`src/rtl/riscv_biu_arbiter.sv`:
```
`default_nettype none
// +----------------------------------------------------------------------------+
// | Module  : riscv_biu_arbiter                                                |
// | Purpose : Shares one downstream BIU between the instruction-fetch port     |
// |           (ibiu_*) and the data port (dbiu_*). One owner at a time; the    |
// |           grant is held across bursts, locked sequences and outstanding    |
// |           data phases. Round-robin on simultaneous requests.               |
// | Ports   : clk_i/rst_i      clock, asynchronous active-high reset           |
// |           ibiu_*/dbiu_*    upstream slave ports (request in, response out) |
// |           biu_*            downstream master port (request out, resp in)   |
// | Revision: 1.0 - initial release                                            |
// +----------------------------------------------------------------------------+
module riscv_biu_arbiter #(
    parameter int XLEN           = 32,
    parameter int PHYS_ADDR_SIZE = XLEN
) (
    input  logic                      clk_i,
    input  logic                      rst_i,

    input  logic                      ibiu_stb_i,
    input  logic [PHYS_ADDR_SIZE-1:0] ibiu_adri_i,
    input  logic [2:0]                ibiu_size_i,
    input  logic [2:0]                ibiu_type_i,
    input  logic [2:0]                ibiu_prot_i,
    input  logic                      ibiu_lock_i,
    input  logic                      ibiu_we_i,
    input  logic [XLEN-1:0]           ibiu_d_i,
    output logic                      ibiu_stb_ack_o,
    output logic                      ibiu_d_ack_o,
    output logic [PHYS_ADDR_SIZE-1:0] ibiu_adro_o,
    output logic [XLEN-1:0]           ibiu_q_o,
    output logic                      ibiu_ack_o,
    output logic                      ibiu_err_o,

    input  logic                      dbiu_stb_i,
    input  logic [PHYS_ADDR_SIZE-1:0] dbiu_adri_i,
    input  logic [2:0]                dbiu_size_i,
    input  logic [2:0]                dbiu_type_i,
    input  logic [2:0]                dbiu_prot_i,
    input  logic                      dbiu_lock_i,
    input  logic                      dbiu_we_i,
    input  logic [XLEN-1:0]           dbiu_d_i,
    output logic                      dbiu_stb_ack_o,
    output logic                      dbiu_d_ack_o,
    output logic [PHYS_ADDR_SIZE-1:0] dbiu_adro_o,
    output logic [XLEN-1:0]           dbiu_q_o,
    output logic                      dbiu_ack_o,
    output logic                      dbiu_err_o,

    output logic                      biu_stb_o,
    output logic [PHYS_ADDR_SIZE-1:0] biu_adri_o,
    output logic [2:0]                biu_size_o,
    output logic [2:0]                biu_type_o,
    output logic [2:0]                biu_prot_o,
    output logic                      biu_lock_o,
    output logic                      biu_we_o,
    output logic [XLEN-1:0]           biu_d_o,
    input  logic                      biu_stb_ack_i,
    input  logic                      biu_d_ack_i,
    input  logic [PHYS_ADDR_SIZE-1:0] biu_adro_i,
    input  logic [XLEN-1:0]           biu_q_i,
    input  logic                      biu_ack_i,
    input  logic                      biu_err_i
);

    typedef enum logic [1:0] {
        ST_IDLE = 2'd0,
        ST_IGNT = 2'd1,
        ST_DGNT = 2'd2
    } state_t;

    localparam logic       c_GRANT_INSTR = 1'b0;
    localparam logic       c_GRANT_DATA  = 1'b1;
    localparam logic [2:0] c_TYPE_INCR   = 3'd1;

    state_t     r_state, w_state_next;
    logic       r_last_grant, w_last_grant_next;
    logic [4:0] r_beat_cnt, w_beat_cnt_next;
    logic [1:0] r_outstanding, w_outstanding_next;
    logic       r_accepted, w_accepted_next;

    logic       w_granted, w_own_stb, w_own_lock, w_other_stb;
    logic [2:0] w_own_type;
    logic       w_first_accept, w_final_accept, w_release;

    // Beats remaining after the first one, by burst type.
    function automatic logic [4:0] burst_len_m1(input logic [2:0] btype);
        case (btype)
            3'd2, 3'd3: return 5'd3;
            3'd4, 3'd5: return 5'd7;
            3'd6, 3'd7: return 5'd15;
            default:    return 5'd0;
        endcase
    endfunction

    // Select the current owner's request-side controls.
    always_comb begin
        w_granted   = 1'b0;
        w_own_stb   = 1'b0;
        w_own_lock  = 1'b0;
        w_own_type  = 3'd0;
        w_other_stb = 1'b0;
        case (r_state)
            ST_IGNT: begin
                w_granted   = 1'b1;
                w_own_stb   = ibiu_stb_i;
                w_own_lock  = ibiu_lock_i;
                w_own_type  = ibiu_type_i;
                w_other_stb = dbiu_stb_i;
            end
            ST_DGNT: begin
                w_granted   = 1'b1;
                w_own_stb   = dbiu_stb_i;
                w_own_lock  = dbiu_lock_i;
                w_own_type  = dbiu_type_i;
                w_other_stb = ibiu_stb_i;
            end
            default: ;
        endcase
    end

    // Counters, release detection and next state.
    always_comb begin
        w_first_accept  = w_granted && biu_stb_ack_i && !r_accepted;
        w_accepted_next = r_accepted | (w_granted & biu_stb_ack_i);

        if (w_first_accept)
            w_beat_cnt_next = burst_len_m1(w_own_type);
        else if (w_granted && biu_stb_ack_i && (r_beat_cnt != 5'd0))
            w_beat_cnt_next = r_beat_cnt - 5'd1;
        else
            w_beat_cnt_next = r_beat_cnt;

        w_outstanding_next = r_outstanding;
        if (w_granted) begin
            case ({biu_stb_ack_i, (biu_ack_i | biu_err_i)})
                2'b10:   w_outstanding_next = r_outstanding + 2'd1;
                2'b01:   w_outstanding_next = (r_outstanding != 2'd0) ? r_outstanding - 2'd1 : 2'd0;
                default: w_outstanding_next = r_outstanding;
            endcase
        end

        // Fixed-length bursts end on their last accepted beat; INCR only ends
        // when the owner withdraws its strobe.
        w_final_accept = w_granted && biu_stb_ack_i && (w_beat_cnt_next == 5'd0) &&
                         (w_own_type != c_TYPE_INCR);
        w_release      = w_granted && w_accepted_next && (w_beat_cnt_next == 5'd0) &&
                         (w_outstanding_next == 2'd0) && !w_own_lock &&
                         (!w_own_stb || w_final_accept);

        w_state_next      = r_state;
        w_last_grant_next = r_last_grant;
        case (r_state)
            ST_IDLE: begin
                if (ibiu_stb_i && dbiu_stb_i)
                    w_state_next = (r_last_grant == c_GRANT_INSTR) ? ST_DGNT : ST_IGNT;
                else if (ibiu_stb_i)
                    w_state_next = ST_IGNT;
                else if (dbiu_stb_i)
                    w_state_next = ST_DGNT;
            end
            ST_IGNT, ST_DGNT: begin
                if (w_release) begin
                    // Hand over directly to a waiting requester, no IDLE bubble.
                    if (w_other_stb)
                        w_state_next = (r_state == ST_IGNT) ? ST_DGNT : ST_IGNT;
                    else
                        w_state_next = ST_IDLE;
                    w_last_grant_next = (r_state == ST_IGNT) ? c_GRANT_INSTR : c_GRANT_DATA;
                    w_accepted_next   = 1'b0;
                end
            end
            default: w_state_next = ST_IDLE;
        endcase
    end

    always_ff @(posedge clk_i or posedge rst_i) begin
        if (rst_i) begin
            r_state       <= ST_IDLE;
            r_last_grant  <= c_GRANT_INSTR;
            r_beat_cnt    <= 5'd0;
            r_outstanding <= 2'd0;
            r_accepted    <= 1'b0;
        end else begin
            r_state       <= w_state_next;
            r_last_grant  <= w_last_grant_next;
            r_beat_cnt    <= w_beat_cnt_next;
            r_outstanding <= w_outstanding_next;
            r_accepted    <= w_accepted_next;
        end
    end

    // Request and response steering; everything is zero while idle.
    always_comb begin
        biu_stb_o      = 1'b0;
        biu_adri_o     = '0;
        biu_size_o     = 3'd0;
        biu_type_o     = 3'd0;
        biu_prot_o     = 3'd0;
        biu_lock_o     = 1'b0;
        biu_we_o       = 1'b0;
        biu_d_o        = '0;
        ibiu_stb_ack_o = 1'b0;
        ibiu_d_ack_o   = 1'b0;
        ibiu_adro_o    = '0;
        ibiu_q_o       = '0;
        ibiu_ack_o     = 1'b0;
        ibiu_err_o     = 1'b0;
        dbiu_stb_ack_o = 1'b0;
        dbiu_d_ack_o   = 1'b0;
        dbiu_adro_o    = '0;
        dbiu_q_o       = '0;
        dbiu_ack_o     = 1'b0;
        dbiu_err_o     = 1'b0;
        case (r_state)
            ST_IGNT: begin
                biu_stb_o      = ibiu_stb_i;
                biu_adri_o     = ibiu_adri_i;
                biu_size_o     = ibiu_size_i;
                biu_type_o     = ibiu_type_i;
                biu_prot_o     = ibiu_prot_i;
                biu_lock_o     = ibiu_lock_i;
                biu_we_o       = ibiu_we_i;
                biu_d_o        = ibiu_d_i;
                ibiu_stb_ack_o = biu_stb_ack_i;
                ibiu_d_ack_o   = biu_d_ack_i;
                ibiu_adro_o    = biu_adro_i;
                ibiu_q_o       = biu_q_i;
                ibiu_ack_o     = biu_ack_i;
                ibiu_err_o     = biu_err_i;
            end
            ST_DGNT: begin
                biu_stb_o      = dbiu_stb_i;
                biu_adri_o     = dbiu_adri_i;
                biu_size_o     = dbiu_size_i;
                biu_type_o     = dbiu_type_i;
                biu_prot_o     = dbiu_prot_i;
                biu_lock_o     = dbiu_lock_i;
                biu_we_o       = dbiu_we_i;
                biu_d_o        = dbiu_d_i;
                dbiu_stb_ack_o = biu_stb_ack_i;
                dbiu_d_ack_o   = biu_d_ack_i;
                dbiu_adro_o    = biu_adro_i;
                dbiu_q_o       = biu_q_i;
                dbiu_ack_o     = biu_ack_i;
                dbiu_err_o     = biu_err_i;
            end
            default: ;
        endcase
    end

    // More than three data phases in flight is a downstream protocol violation.
    a_outstanding_no_overflow: assert property (@(posedge clk_i) disable iff (rst_i)
        !(w_granted && (r_outstanding == 2'd3) && biu_stb_ack_i && !(biu_ack_i || biu_err_i)));

endmodule
`default_nettype wire

```
`config.mk`:
```
export PLATFORM = asap7
export DESIGN_NAME = riscv_biu_arbiter
export DESIGN_NICKNAME = d
export VERILOG_FILES = /design/src/rtl/riscv_biu_arbiter.sv
export SDC_FILE = /design/constraint.sdc
export NUM_CORES = 1
export LEC_CHECK = 0
export BUFFER_PORTS_ARGS = -buffer_cell BUFx2_ASAP7_75t_R
export CORE_AREA = 1.2 1.2 13.8 14
export CORNER = WC
export DETAILED_ROUTE_END_ITERATION = 10
export DIE_AREA = 0 0 15 15.2
export GPL_TIMING_DRIVEN = 0
export PLACE_DENSITY_LB_ADDON = 0.25
export SKIP_CTS_REPAIR_TIMING = 1
export SLEW_MARGIN = 20
export SYNTH_ARGS = -nofsm -noshare
export SYNTH_HDL_FRONTEND = slang
export SYNTH_SLANG_ARGS = --single-unit
```
`constraint.sdc`:
```
# times in ps, capacitances in fF
create_clock -name clk_i -period 1425 [get_ports clk_i]
set_input_delay 71.25 -clock clk_i [delete_from_list [all_inputs] [get_ports clk_i]]
set_output_delay 71.25 -clock clk_i [all_outputs]
set_load 2 [all_outputs]
```
# --- Word-level counts from Yosys, hierarchy flattened ---
# Cells that the tools add are included.
op_classes:
  reduce_logical: 26
  muxes: 39
  n_eq_ne: 13
  n_addsub: 3
  bitwise_logic: 3
op_table:
  columns: ["operator", "count"]
  rows:
  - ["32-bit 2-to-1 mux", 4]
  - ["32-bit case mux with 2 select lines", 2]
  - ["2-bit 2-to-1 mux", 9]
  - ["3-bit case mux with 2 select lines", 3]
  - ["3-bit equality test (second input constant)", 4]
  - ["1-bit 2-to-1 mux", 12]
  - ["4-bit case mux with 3 select lines", 1]
  - ["1-bit logical AND", 11]
  - ["5-bit 2-to-1 mux", 2]
  - ["1-bit case mux with 2 select lines", 4]
  - ["2-bit case mux with 2 select lines", 2]
  - ["2-bit OR reduction", 4]
  - ["3-bit by 2-bit equality test with 1-bit output (second input constant)", 2]
  - ["5-bit logical NOT", 1]
  - ["5-bit nonzero test", 1]
  - ["5-bit by 1-bit subtractor with 5-bit output (second input constant)", 1]
  - ["2-bit by 1-bit equality test with 1-bit output (second input constant)", 2]
  - ["2-bit equality test (second input constant)", 2]
  - ["2-bit logical NOT", 2]
  - ["4-bit inequality test (second input constant)", 1]
  - ["2-bit AND reduction", 2]
  - ["1-bit logical NOT", 3]
  - ["3-bit by 1-bit inequality test with 1-bit output (second input constant)", 1]
  - ["2-bit by 1-bit adder with 2-bit output (second input constant)", 1]
  - ["other kinds (6)", 7]
word_totals:
  register_bits: 11

# --- Logic depth before layout (Yosys ltp) ---
# Gate-level depths: netlist (run 1).
depth:
  ltp_word: 14
  depth_mapped: 8
  mapped_depth_nobuf: 7

# --- Worst setup path before layout (run 1) ---
# No wires, ideal clock.
synth_timing:
  path_type: "flip-flop to flip-flop"
  start: "reg r_state[1]"
  end: "reg r_state[0]"
  required_ps: 1386.5
  setup_ps: 38.5
  slack_ps: 943.0
  path_stages_with_launch: 9
  arrival_time_ps: 443.5
  period_less_slack_ps: 482.0
  path_cell_list: "DFFASRHQNx1 -> XOR2x1 -> BUFx6f -> NAND2x2 -> AO21x1 -> AND4x1 -> AND5x2 -> NOR2x1 -> AOI211x1"
synth_via:
  elab_chain_len: 14
  word_cells_on_any_way: 47
  cone_classes: "eq/ne: 11; mux: 13; bitwise: 2; reduce/logical: 21"
synth_lines:
  columns: ["item", "line", "text"]
  rows:
  - ["start: declaration", "76", "state_t r_state, w_state_next;"]
  - ["start signal: assignment", "185", "r_state <= w_state_next;"]
  - ["parallel branches: the longest is 14 deep, another holds 5-bit 2-to-1 mux", null, null]
# Parallel ways; which one is timed is not known. The select of a mux whose other input is x is not followed.
# A chain may end at the register's enable or synchronous reset.

# --- Worst setup path in the final report (run 1) ---
layout_timing:
  start: "reg r_state[1]"
  end: "out biu_d_o[10]"
layout_via:
  elab_chain_len: 2
  word_cells_on_any_way: 3
  cone_classes: "eq/ne: 2; mux: 1"
layout_lines:
  columns: ["item", "line", "text"]
  rows:
  - ["2-bit equality test or 2-bit by 1-bit equality test with 1-bit output (tied branches)", "215", "case (r_state)"]
  - ["32-bit case mux with 2 select lines *", "215", null]
  - ["end: declaration", "57", "output logic [XLEN-1:0] biu_d_o,"]
# Mark *: on every way between the ends. The rest lies on a longest branch, timed or not.

==> results.toml, run 1 <==
[run_status]
status = "finished, final reports clean"

[drt]
drt_iter0_drc = 178
firstDrtPassIters = 4
antenna_left = 0
m2Wirelength_um = 728
wl_mm = 2.55
route.detailed.drc = 0
route.m4.wl_um = 587
wl_m3_um = 959
vias = 6134
avgRoutedWirePerCell_um = 2.80
post_drt_via_cell_ratio = 6.73

[timing]
finalCritPeriodShare_pct = 40.6
fmax_mhz = 1730
clock_skew_ps = 2.47
slew-limit-headroom_pct = 52.2
slew_viol_final = 0
finalSetupTns_ps = 0
post-route-min-period_ps = 579
rsz0062_at_grt = "no"
whs_ps = 36.6
final_hold_viol_count = 0
worst-slew-pin-transition_ps = 153
setup_viol = 0

[logic_synthesis]
synthFlopType = "DFFASRHQNx1"
synthSimpleGateAreaFrac_pct = 42.7
syn_area_um2 = 39.4
synth_comb_area_leader = "simple AND/OR/NAND/NOR gates"
ys_seq_area_share_pct = 10.6
synth-seq-cells = 11
synth_xor_area_share_pct = 0.852
synthAdderAreaFrac_pct = 0
syn_area_per_cell_um2 = 0.106
synthCells = 372
synth_compound_area_share_pct = 33.6
async_reset_ff_share_pct = 100
synth.distinct_cells = 32
yosys_warnings = 1

[grt]
grt_pass1_vias = 5689
grt_use_total_pct = 12.7
grt_max_degree = 12
grt-ovfl-total = 0
grt_pass1_wl_mm = 3.55

[power_and_ir_drop]
p_leak_nw = 978
pwr_density_cell_mw_per_mm2 = 3060
vdd_drop_max_mv = 0.713

[setup_path]
crit_slowest_cell = "DFFASRHQNx1"
critical_path_peak_fanout = 10
worst_ep_required_time_ps = 1354
cp_data_arrival_time_ps = 507
cpMostUsedCell = "BUFx2"
cp-end-kind = "output pin"
cp_cell_sequence = "INVx1, AND2x2, BUFx2, BUFx2, AO22x1, BUFx2"
path_class = "reg -> out"
max_stage_delay_ps = 119
start_kind = "register"

[floorplanning]
die_h_um = 15.2
rows = 46
io_pins = 434
die_w_um = 15
start_util_pct = 25.3
die_area_um2 = 228
core_area_um2 = 156

[cts]
cts.sink_count = 11
htree_num_levels = 1
cts_buffer_depth = 2
path_clk_slew_ps = 26
clk_latency_ps = 70
cts_tree = "done"
root_buffer = "BUFx4"
cts_inserted_buffers = 3

[placed_design]
io_buffers = 433
dp_hpwl_mm = 2.25
place.gp.congestion = 0.618

[final_layout]
nNetsFinal = 1042
drive_gt1_share_pct = 62.4
area_growth_syn_to_layout_pct = 89.4
n_antenna_cell = 0

[run]
maxCapViolations = 0

[min_path]
min_path_type = "in -> async"
-- sequential cells by signal, indices dropped and copies added, names as in the netlist --
signal	flops
r_state	2
r_outstanding	2
r_accepted	1
r_last_grant	1
r_beat_cnt	5
-- cells by family (layout without fill, tap and decap cells) --
| family | Yosys count | count (layout) |
|---|---|---|
| compound gates | 103 | 103 |
| xor+xnor | 2 | 2 |
| buf+inv | 69 | 506 |
| flops | 11 | 11 |
| other cells | 1 | 11 |
| simple gates | 186 | 186 |
-- power breakdown --
part           total (mW)  leakage [nW]  switching, mW  internal (mW)
logic               0.208           941          0.113         0.0941
clock network     0.00801          9.19        0.00275        0.00524
registers          0.0118          28.0        0.00236        0.00943
-- through the flow --
stage / area [um2] / std cells / power (mW) / setup WS (ps) / util (%)
2_1_floorplan: 39.8 / 382 / 0.142 / 943 / -
3_3_place_gp: 74.1 / 907 / 0.221 / 912 / 47.6
3_5_place_dp: 74.1 / 907 / 0.220 / 911 / 47.6
4_1_cts: 74.6 / 911 / 0.229 / 834 / 47.9
5_1_grt: 74.6 / 911 / 0.238 / 815 / 47.9
6_report: 74.6 / 911 / 0.228 / 846 / 47.9
-- cell type report --
cell class              count  area [um2]
well taps                  92        2.68
flip-flops and latches     11        4.17
tie cells                  11       0.481
clock buffers               4       0.510
plain buffers              53        4.08
inverters                  16       0.700
fillers                   913        81.0
multi-input cells         291        30.4
repair buffers            433        31.6
-- cells in the mapped netlist, types with 2 or more instances --
cell | count | area [um2]
NAND2x1 | 12 | 1.05
INVx1 | 16 | 0.700
BUFx2 | 50 | 3.65
AO22x1 | 75 | 9.84
OAI21x1 | 4 | 0.467
AND2x2 | 5 | 0.437
AOI21x1 | 3 | 0.350
AND4x1 | 6 | 0.612
OA21x2 | 5 | 0.510
AND5x1 | 2 | 0.233
OA211x2 | 2 | 0.233
AO21x1 | 6 | 0.525
NOR2x1 | 5 | 0.437
OR3x1 | 5 | 0.437
AO221x1 | 3 | 0.437
BUFx6f | 3 | 0.437
OR2x2 | 3 | 0.262
AND3x1 | 143 | 12.5
DFFASRHQNx1 | 11 | 4.17
-- critical path: cells and delay by family (launching register included) --
kind            cells  cell delay, ps
buf+inv             4             215
compound gates      1              42
flops               1             119
simple gates        1              58
-- path summary, 6_finish.rpt --
check,from,endpoint,slack [ps],cells after the start
setup / recovery,r_state[1],biu_d_o[10],846,6
hold / removal,rst_i,r_state[1],37,2
setup reg to reg,r_state[1],r_state[0],912,8
hold reg to reg,r_accepted,r_accepted,115,1
max in group asynchronous,rst_i,r_beat_cnt[3],1357,2
min in group clk_i,ibiu_stb_i,r_state[0],58,4
-- cells in the final DEF, fill, tap and decap left out, types with 2 or more instances in the layout --
cell type    synthesis  layout
AND2x2               5       5
AND3x1             143     143
AND4x1               6       6
AND5x1               2       2
AO21x1               6       6
AO221x1              3       3
AO22x1              75      75
AOI21x1              3       3
BUFx2               50     483
BUFx4                0       3
BUFx6f               3       3
DFFASRHQNx1         11      11
INVx1               16      16
NAND2x1             12      12
NOR2x1               5       5
OA211x2              2       2
OA21x2               5       5
OAI21x1              4       4
OR2x2                3       3
OR3x1                5       5
TIEHIx1              1      11
-- metal layers --
metal / GRT usage (%) / vias up / part of all wire (%)
M5: 7.95 / 12 / 10
M4: 13.3 / 187 / 23
M2: 21.6 / 2976 / 29
M7: 0 / - / 0
M6: 0.634 / 6 / 0.47
M1: - / 2292 / -
M3: 20.7 / 661 / 38
(Power assumes the default switching activity.)
==> inputs of run 2 (changes only) <==
Settings changed: CORE_AREA 1.2 1.2 13.8 14 to 1.2 1.2 13.9 14.1, DIE_AREA 0 0 15 15.2 to 0 0 15.1 15.3.
Clock period 1425 ps to 530 ps, I/O delays scaled along.
==> run 2 against run 1 <==
Combinational power grew to 2.7 times the previous value. Final cell count grew 0.44%. Register-to-register slack lost 900 ps. Sequential power grew to 2.7 times the previous value. Die area grew 1.3%. First-iteration DRC count shrank 42%.
==> results.toml, run 2 (synthesized netlist as in run 1, its figures left out) <==
[timing]
worst-slew-pin-transition_ps = 155
clock_skew_ps = 3.76
post-route-min-period_ps = 516
finalCritPeriodShare_pct = 97.4
setup_viol = 0
fmax_mhz = 1940
slew-limit-headroom_pct = 51.7
finalSetupTns_ps = 0
rsz0062_at_grt = "no"
slew_viol_final = 0
final_hold_viol_count = 0

[cts]
htree_num_levels = 1
path_clk_slew_ps = 27
clk_latency_ps = 70
cts_buffer_depth = 2
cts.sink_count = 11
cts_tree = "done"
root_buffer = "BUFx4"
cts_inserted_buffers = 3

[power_and_ir_drop]
p_total_mw = 0.610
pwr_density_cell_mw_per_mm2 = 8160
vdd_drop_max_mv = 1.63
p_leak_nw = 980

[setup_path]
start_kind = "register"
crit_family = "simple AND/OR/NAND/NOR gates"
cp_cell_sequence = "XOR2x1, BUFx6f, NAND2x2, AO21x1, AND4x1, AND5x2, NOR2x1, AOI211x1"
worst_ep_required_time_ps = 572
crit_buf_inv = 1
cp_data_arrival_time_ps = 558
cp-end-kind = "register"
max_stage_delay_ps = 119
crit_slowest_cell = "DFFASRHQNx1"
path_class = "reg -> reg"
critical_path_peak_fanout = 10

[floorplanning]
start_util_pct = 24.5
io_pins = 434
core_area_um2 = 160
die_w_um = 15.1
die_area_um2 = 231
rows = 47
die_h_um = 15.3

[drt]
post_drt_via_cell_ratio = 6.64
avgRoutedWirePerCell_um = 2.67
route.detailed.drc = 0
antenna_left = 0
vias = 6076
drt_iter0_drc = 104
wl_mm = 2.45
firstDrtPassIters = 4

[final_layout]
largest_register_ffs = 5
n_antenna_cell = 0
final_cell_mix = "485 x BUFx2, 143 x AND3x1, 75 x AO22x1"
area_growth_syn_to_layout_pct = 90.0
utilization_pct = 46.6
nNetsFinal = 1044
reg.largest.list = "r_beat_cnt (5), r_outstanding (2), r_state (2)"
drive_gt1_share_pct = 62.6
largest-register = "r_beat_cnt"
layout_commonest_cell = "BUFx2"

[placed_design]
dp_hpwl_mm = 2.17
io_buffers = 433
place.gp.congestion = 0.588

[run_status]
status = "finished, final reports clean"

[grt]
grt_max_degree = 12
grt_pass1_vias = 5742
grt_pass1_wl_mm = 3.44
grt_use_total_pct = 12.0
grt-ovfl-total = 0

[min_path]
min_path_type = "in -> reg"

[run]
maxCapViolations = 0
[run 2: cell count changes in the layout (fill, tap and decap cells not counted)]
| cell | delta |
|---|---|
| BUFx2 | +2 |
| INVx2 | +1 |
| INVx1 | -1 |
[run 2: final cells by class]
type / instances / area (um2)
buffer: 53 / 4.08
clock buffer: 4 / 0.510
fill: 859 / 85.6
inverter: 16 / 0.714
multi-input combinational: 291 / 30.4
sequential: 11 / 4.17
tap: 94 / 2.74
tie: 11 / 0.481
timing repair buffer: 435 / 31.7
[run 2: worst register-to-register path, delay by kind of cell (launching register included)]
kind	cells	stage delay, ps
AOI/OAI and AO/OA	2	66
buffers and inverters	1	46
DFF	1	119
xor gates and xnor gates	1	62
and+or+nand+nor	4	195
[run 2: stage by stage]
| step | std cells | hold slack (ps) | instance area [um2] | worst slack, ps |
|---|---|---|---|---|
| finish | 915 | 14.7 | 74.8 | 13.6 |
| global route | 915 | 16.0 | 74.8 | 0.669 |
| CTS | 913 | -8.13 | 74.6 | -10.6 |
| detailed placement | 909 | 72.9 | 74.1 | 19.8 |
| global placement | 909 | 72.7 | 74.1 | 18.9 |
| floorplan | 382 | 34.1 | 39.8 | 48.0 |
[run 2: path summary, 6_finish.rpt]
kind,end,slack [ps],startpoint,depth (start not counted)
worst max-delay path,r_state[0],14,r_state[1],8
worst max register to register,r_state[0],14,r_state[1],8
worst min register to register,r_accepted,115,r_accepted,1
worst min-delay path,r_state[0],15,ibiu_stb_i,4
min in group asynchronous,r_outstanding[1],17,rst_i,3
max in group asynchronous,r_beat_cnt[3],478,rst_i,3
[run 2: routing by layer]
metal  global-route usage, %  wire, um  vias to the layer above
M7                         0         0                        -
M6                         0         0                        0
M4                      10.6       504                      181
M2                      20.4       702                     2933
M5                      7.64       258                        0
M3                      21.4       980                      665
M1                         -         -                     2297
[run 2: power by group]
part	total (mW)	switching (mW)	leakage, nW	internal (mW)
registers	0.0316	0.00626	28.0	0.0254
logic	0.558	0.303	943	0.254
clock network	0.0213	0.00715	9.19	0.0141
==> inputs of run 3 (changes only) <==
Settings changed: REMOVE_ABC_BUFFERS set to 1.
==> run 3 against run 2 <==
The run now ends with negative setup slack unresolved. First-iteration DRC count increased by 3.8%. Register-to-register slack got worse by 28 ps. Die area unchanged. Clock skew decreased by 0.92 ps. Worst hold slack improved by 4.8 ps. Power increased by 5.3%. Critical endpoint unchanged. Core utilization increased by 0.82 points.
==> results.toml, run 3 (synthesized netlist as in run 1, its figures left out) <==
[run_status]
status = "finished, violations left"
violations = "negative setup slack"

[timing]
clock_skew_ps = 2.84
slew-limit-headroom_pct = 52.1
final_hold_viol_count = 0
fin_ws_ps = -14.1
fmax_mhz = 1840
post-route-min-period_ps = 544
worst-slew-pin-transition_ps = 153
finalCritPeriodShare_pct = 103
rsz0062_at_grt = "yes"
setup_viol = 2
whs_ps = 19.5
slew_viol_final = 0

[power_and_ir_drop]
p_comb_share_pct = 92.2
intPower_mw = 0.318
pwr_density_cell_mw_per_mm2 = 8450
vdd_drop_max_mv = 2.19
p_sw_share_pct = 50.3
p_sw_mw = 0.324
p_leak_nw = 1030
pwr-share-seq_pct = 5.3
p_clk_share_pct = 2.5

[placed_design]
io_buffers = 433
dp.cells = 881
dp_hpwl_mm = 2.05
post-place-ws_ps = -102
place.gp.congestion = 0.619

[drt]
drt_iter0_drc = 108
wl_mm = 2.39
firstDrtPassIters = 4
avgRoutedWirePerCell_um = 2.66
post_drt_via_cell_ratio = 6.79
antenna_left = 0
route.detailed.drc = 0
vias = 6101

[final_layout]
layout_commonest_cell = "BUFx2"
utilization_pct = 47.5
area_growth_syn_to_layout_pct = 93.3
drive_gt1_share_pct = 62.2
nNetsFinal = 1027
largest-register = "r_beat_cnt"
n_antenna_cell = 0
reg.largest.list = "r_beat_cnt (5), r_outstanding (2), r_state (2)"
final_cell_mix = "441 x BUFx2, 143 x AND3x1, 75 x AO22x1"
finalNonFillerCells = 898
largest_register_ffs = 5

[setup_path]
r2r-end = "r_state[0]"
path_depth = 10
crit_family = "simple AND/OR/NAND/NOR gates"
path_class = "reg -> reg"
critPathLaunch = "r_state[1]"
cp-end-kind = "register"
critical_path_peak_fanout = 7
worst_ep_required_time_ps = 566
r2r-start = "r_state[1]"
crit_slowest_cell = "DFFASRHQNx1"
reg2regPathDepth = 10
max_stage_delay_ps = 101
r2r_slack_ps = -14
start_kind = "register"
crit_buf_inv = 3
cp_cell_sequence = "BUFx6f, BUFx12f, XOR2x2, BUFx6f, NAND2x2, AO21x1, AND4x1, AND5x2, NOR2x1, AOI211x1"
cp_data_arrival_time_ps = 581
cpMostUsedCell = "BUFx6f"

[cts]
cts.sink_count = 11
htree_num_levels = 1
path_clk_slew_ps = 24
cts_buffer_depth = 2
cts_inserted_buffers = 3
clk_latency_ps = 69
cts_tree = "done"
root_buffer = "BUFx4"

[floorplanning]
die_h_um = 15.3
start_util_pct = 24.5
die_w_um = 15.1
die_area_um2 = 231
rows = 47
core_area_um2 = 160
io_pins = 434

[grt]
grt_max_degree = 43
grt_use_total_pct = 11.4
grt-ovfl-total = 0
grt_pass1_vias = 6027
grt_pass1_wl_mm = 3.29

[min_path]
min_path_type = "in -> async"

[run]
maxCapViolations = 0
## run 3: changes by cell type in the layout (fill, tap and decap cells not counted), moves of 2 or more
cell	before	now
BUFx16f	0	2
BUFx8	0	2
BUFx4f	0	9
BUFx12f	0	3
BUFx2	485	441
BUFx6f	3	5
BUFx3	0	6
## run 3: worst min-delay path: cells and delay by family
| family | cells | cell delay, ps |
|---|---|---|
| buffers and inverters | 3 | 112 |
## run 3: final cells by class
class | count | area, um2
Tap cell | 94 | 2.74
Inverter | 16 | 0.875
Clock buffer | 4 | 0.379
Sequential cell | 11 | 4.17
Fill cell | 874 | 84.3
Multi-Input combinational cell | 292 | 30.6
Timing Repair Buffer | 470 | 36.8
Tie cell | 11 | 0.481
## run 3: worst max path at each step
stage / endpoint / slack (ps)
after global routing: r_state[0] / -27
after global placement: r_state[0] / -984
after detailed placement: r_state[0] / -102
final: r_state[0] / -14
after CTS: biu_d_o[10] / -114
after floorplan: r_state[0] / -742
## run 3: stage by stage
stage / power [mW] / instance area, um2 / setup TNS (ps)
2_1_floorplan: 0.356 / 35.7 / -96452
3_3_place_gp: 0.572 / 70.0 / -150317
3_5_place_dp: 0.596 / 73.8 / -942
4_1_cts: 0.614 / 74.2 / -5025
5_1_grt: 0.671 / 76.1 / -105
6_report: 0.643 / 76.1 / -19.2
## run 3: power by group through the flow
stage	sequential (mW)	clock (mW)	combinational, mW
2_1_floorplan	0.0608	0	0.295
3_3_place_gp	0.0687	0	0.503
3_5_place_dp	0.0352	0	0.561
4_1_cts	0.0350	0.0161	0.563
5_1_grt	0.0350	0.0167	0.619
6_report	0.0344	0.0160	0.592
## run 3: per-layer routing
| layer | track usage [%] | vias to the layer above | routed length [um] |
|---|---|---|---|
| M2 | 18.3 | 2896 | 658 |
| M7 | 0 | - | 0 |
| M5 | 7.92 | 0 | 324 |
| M1 | - | 2265 | - |
| M4 | 10.0 | 302 | 426 |
| M3 | 20.6 | 638 | 983 |
| M6 | 0 | 0 | 0 |
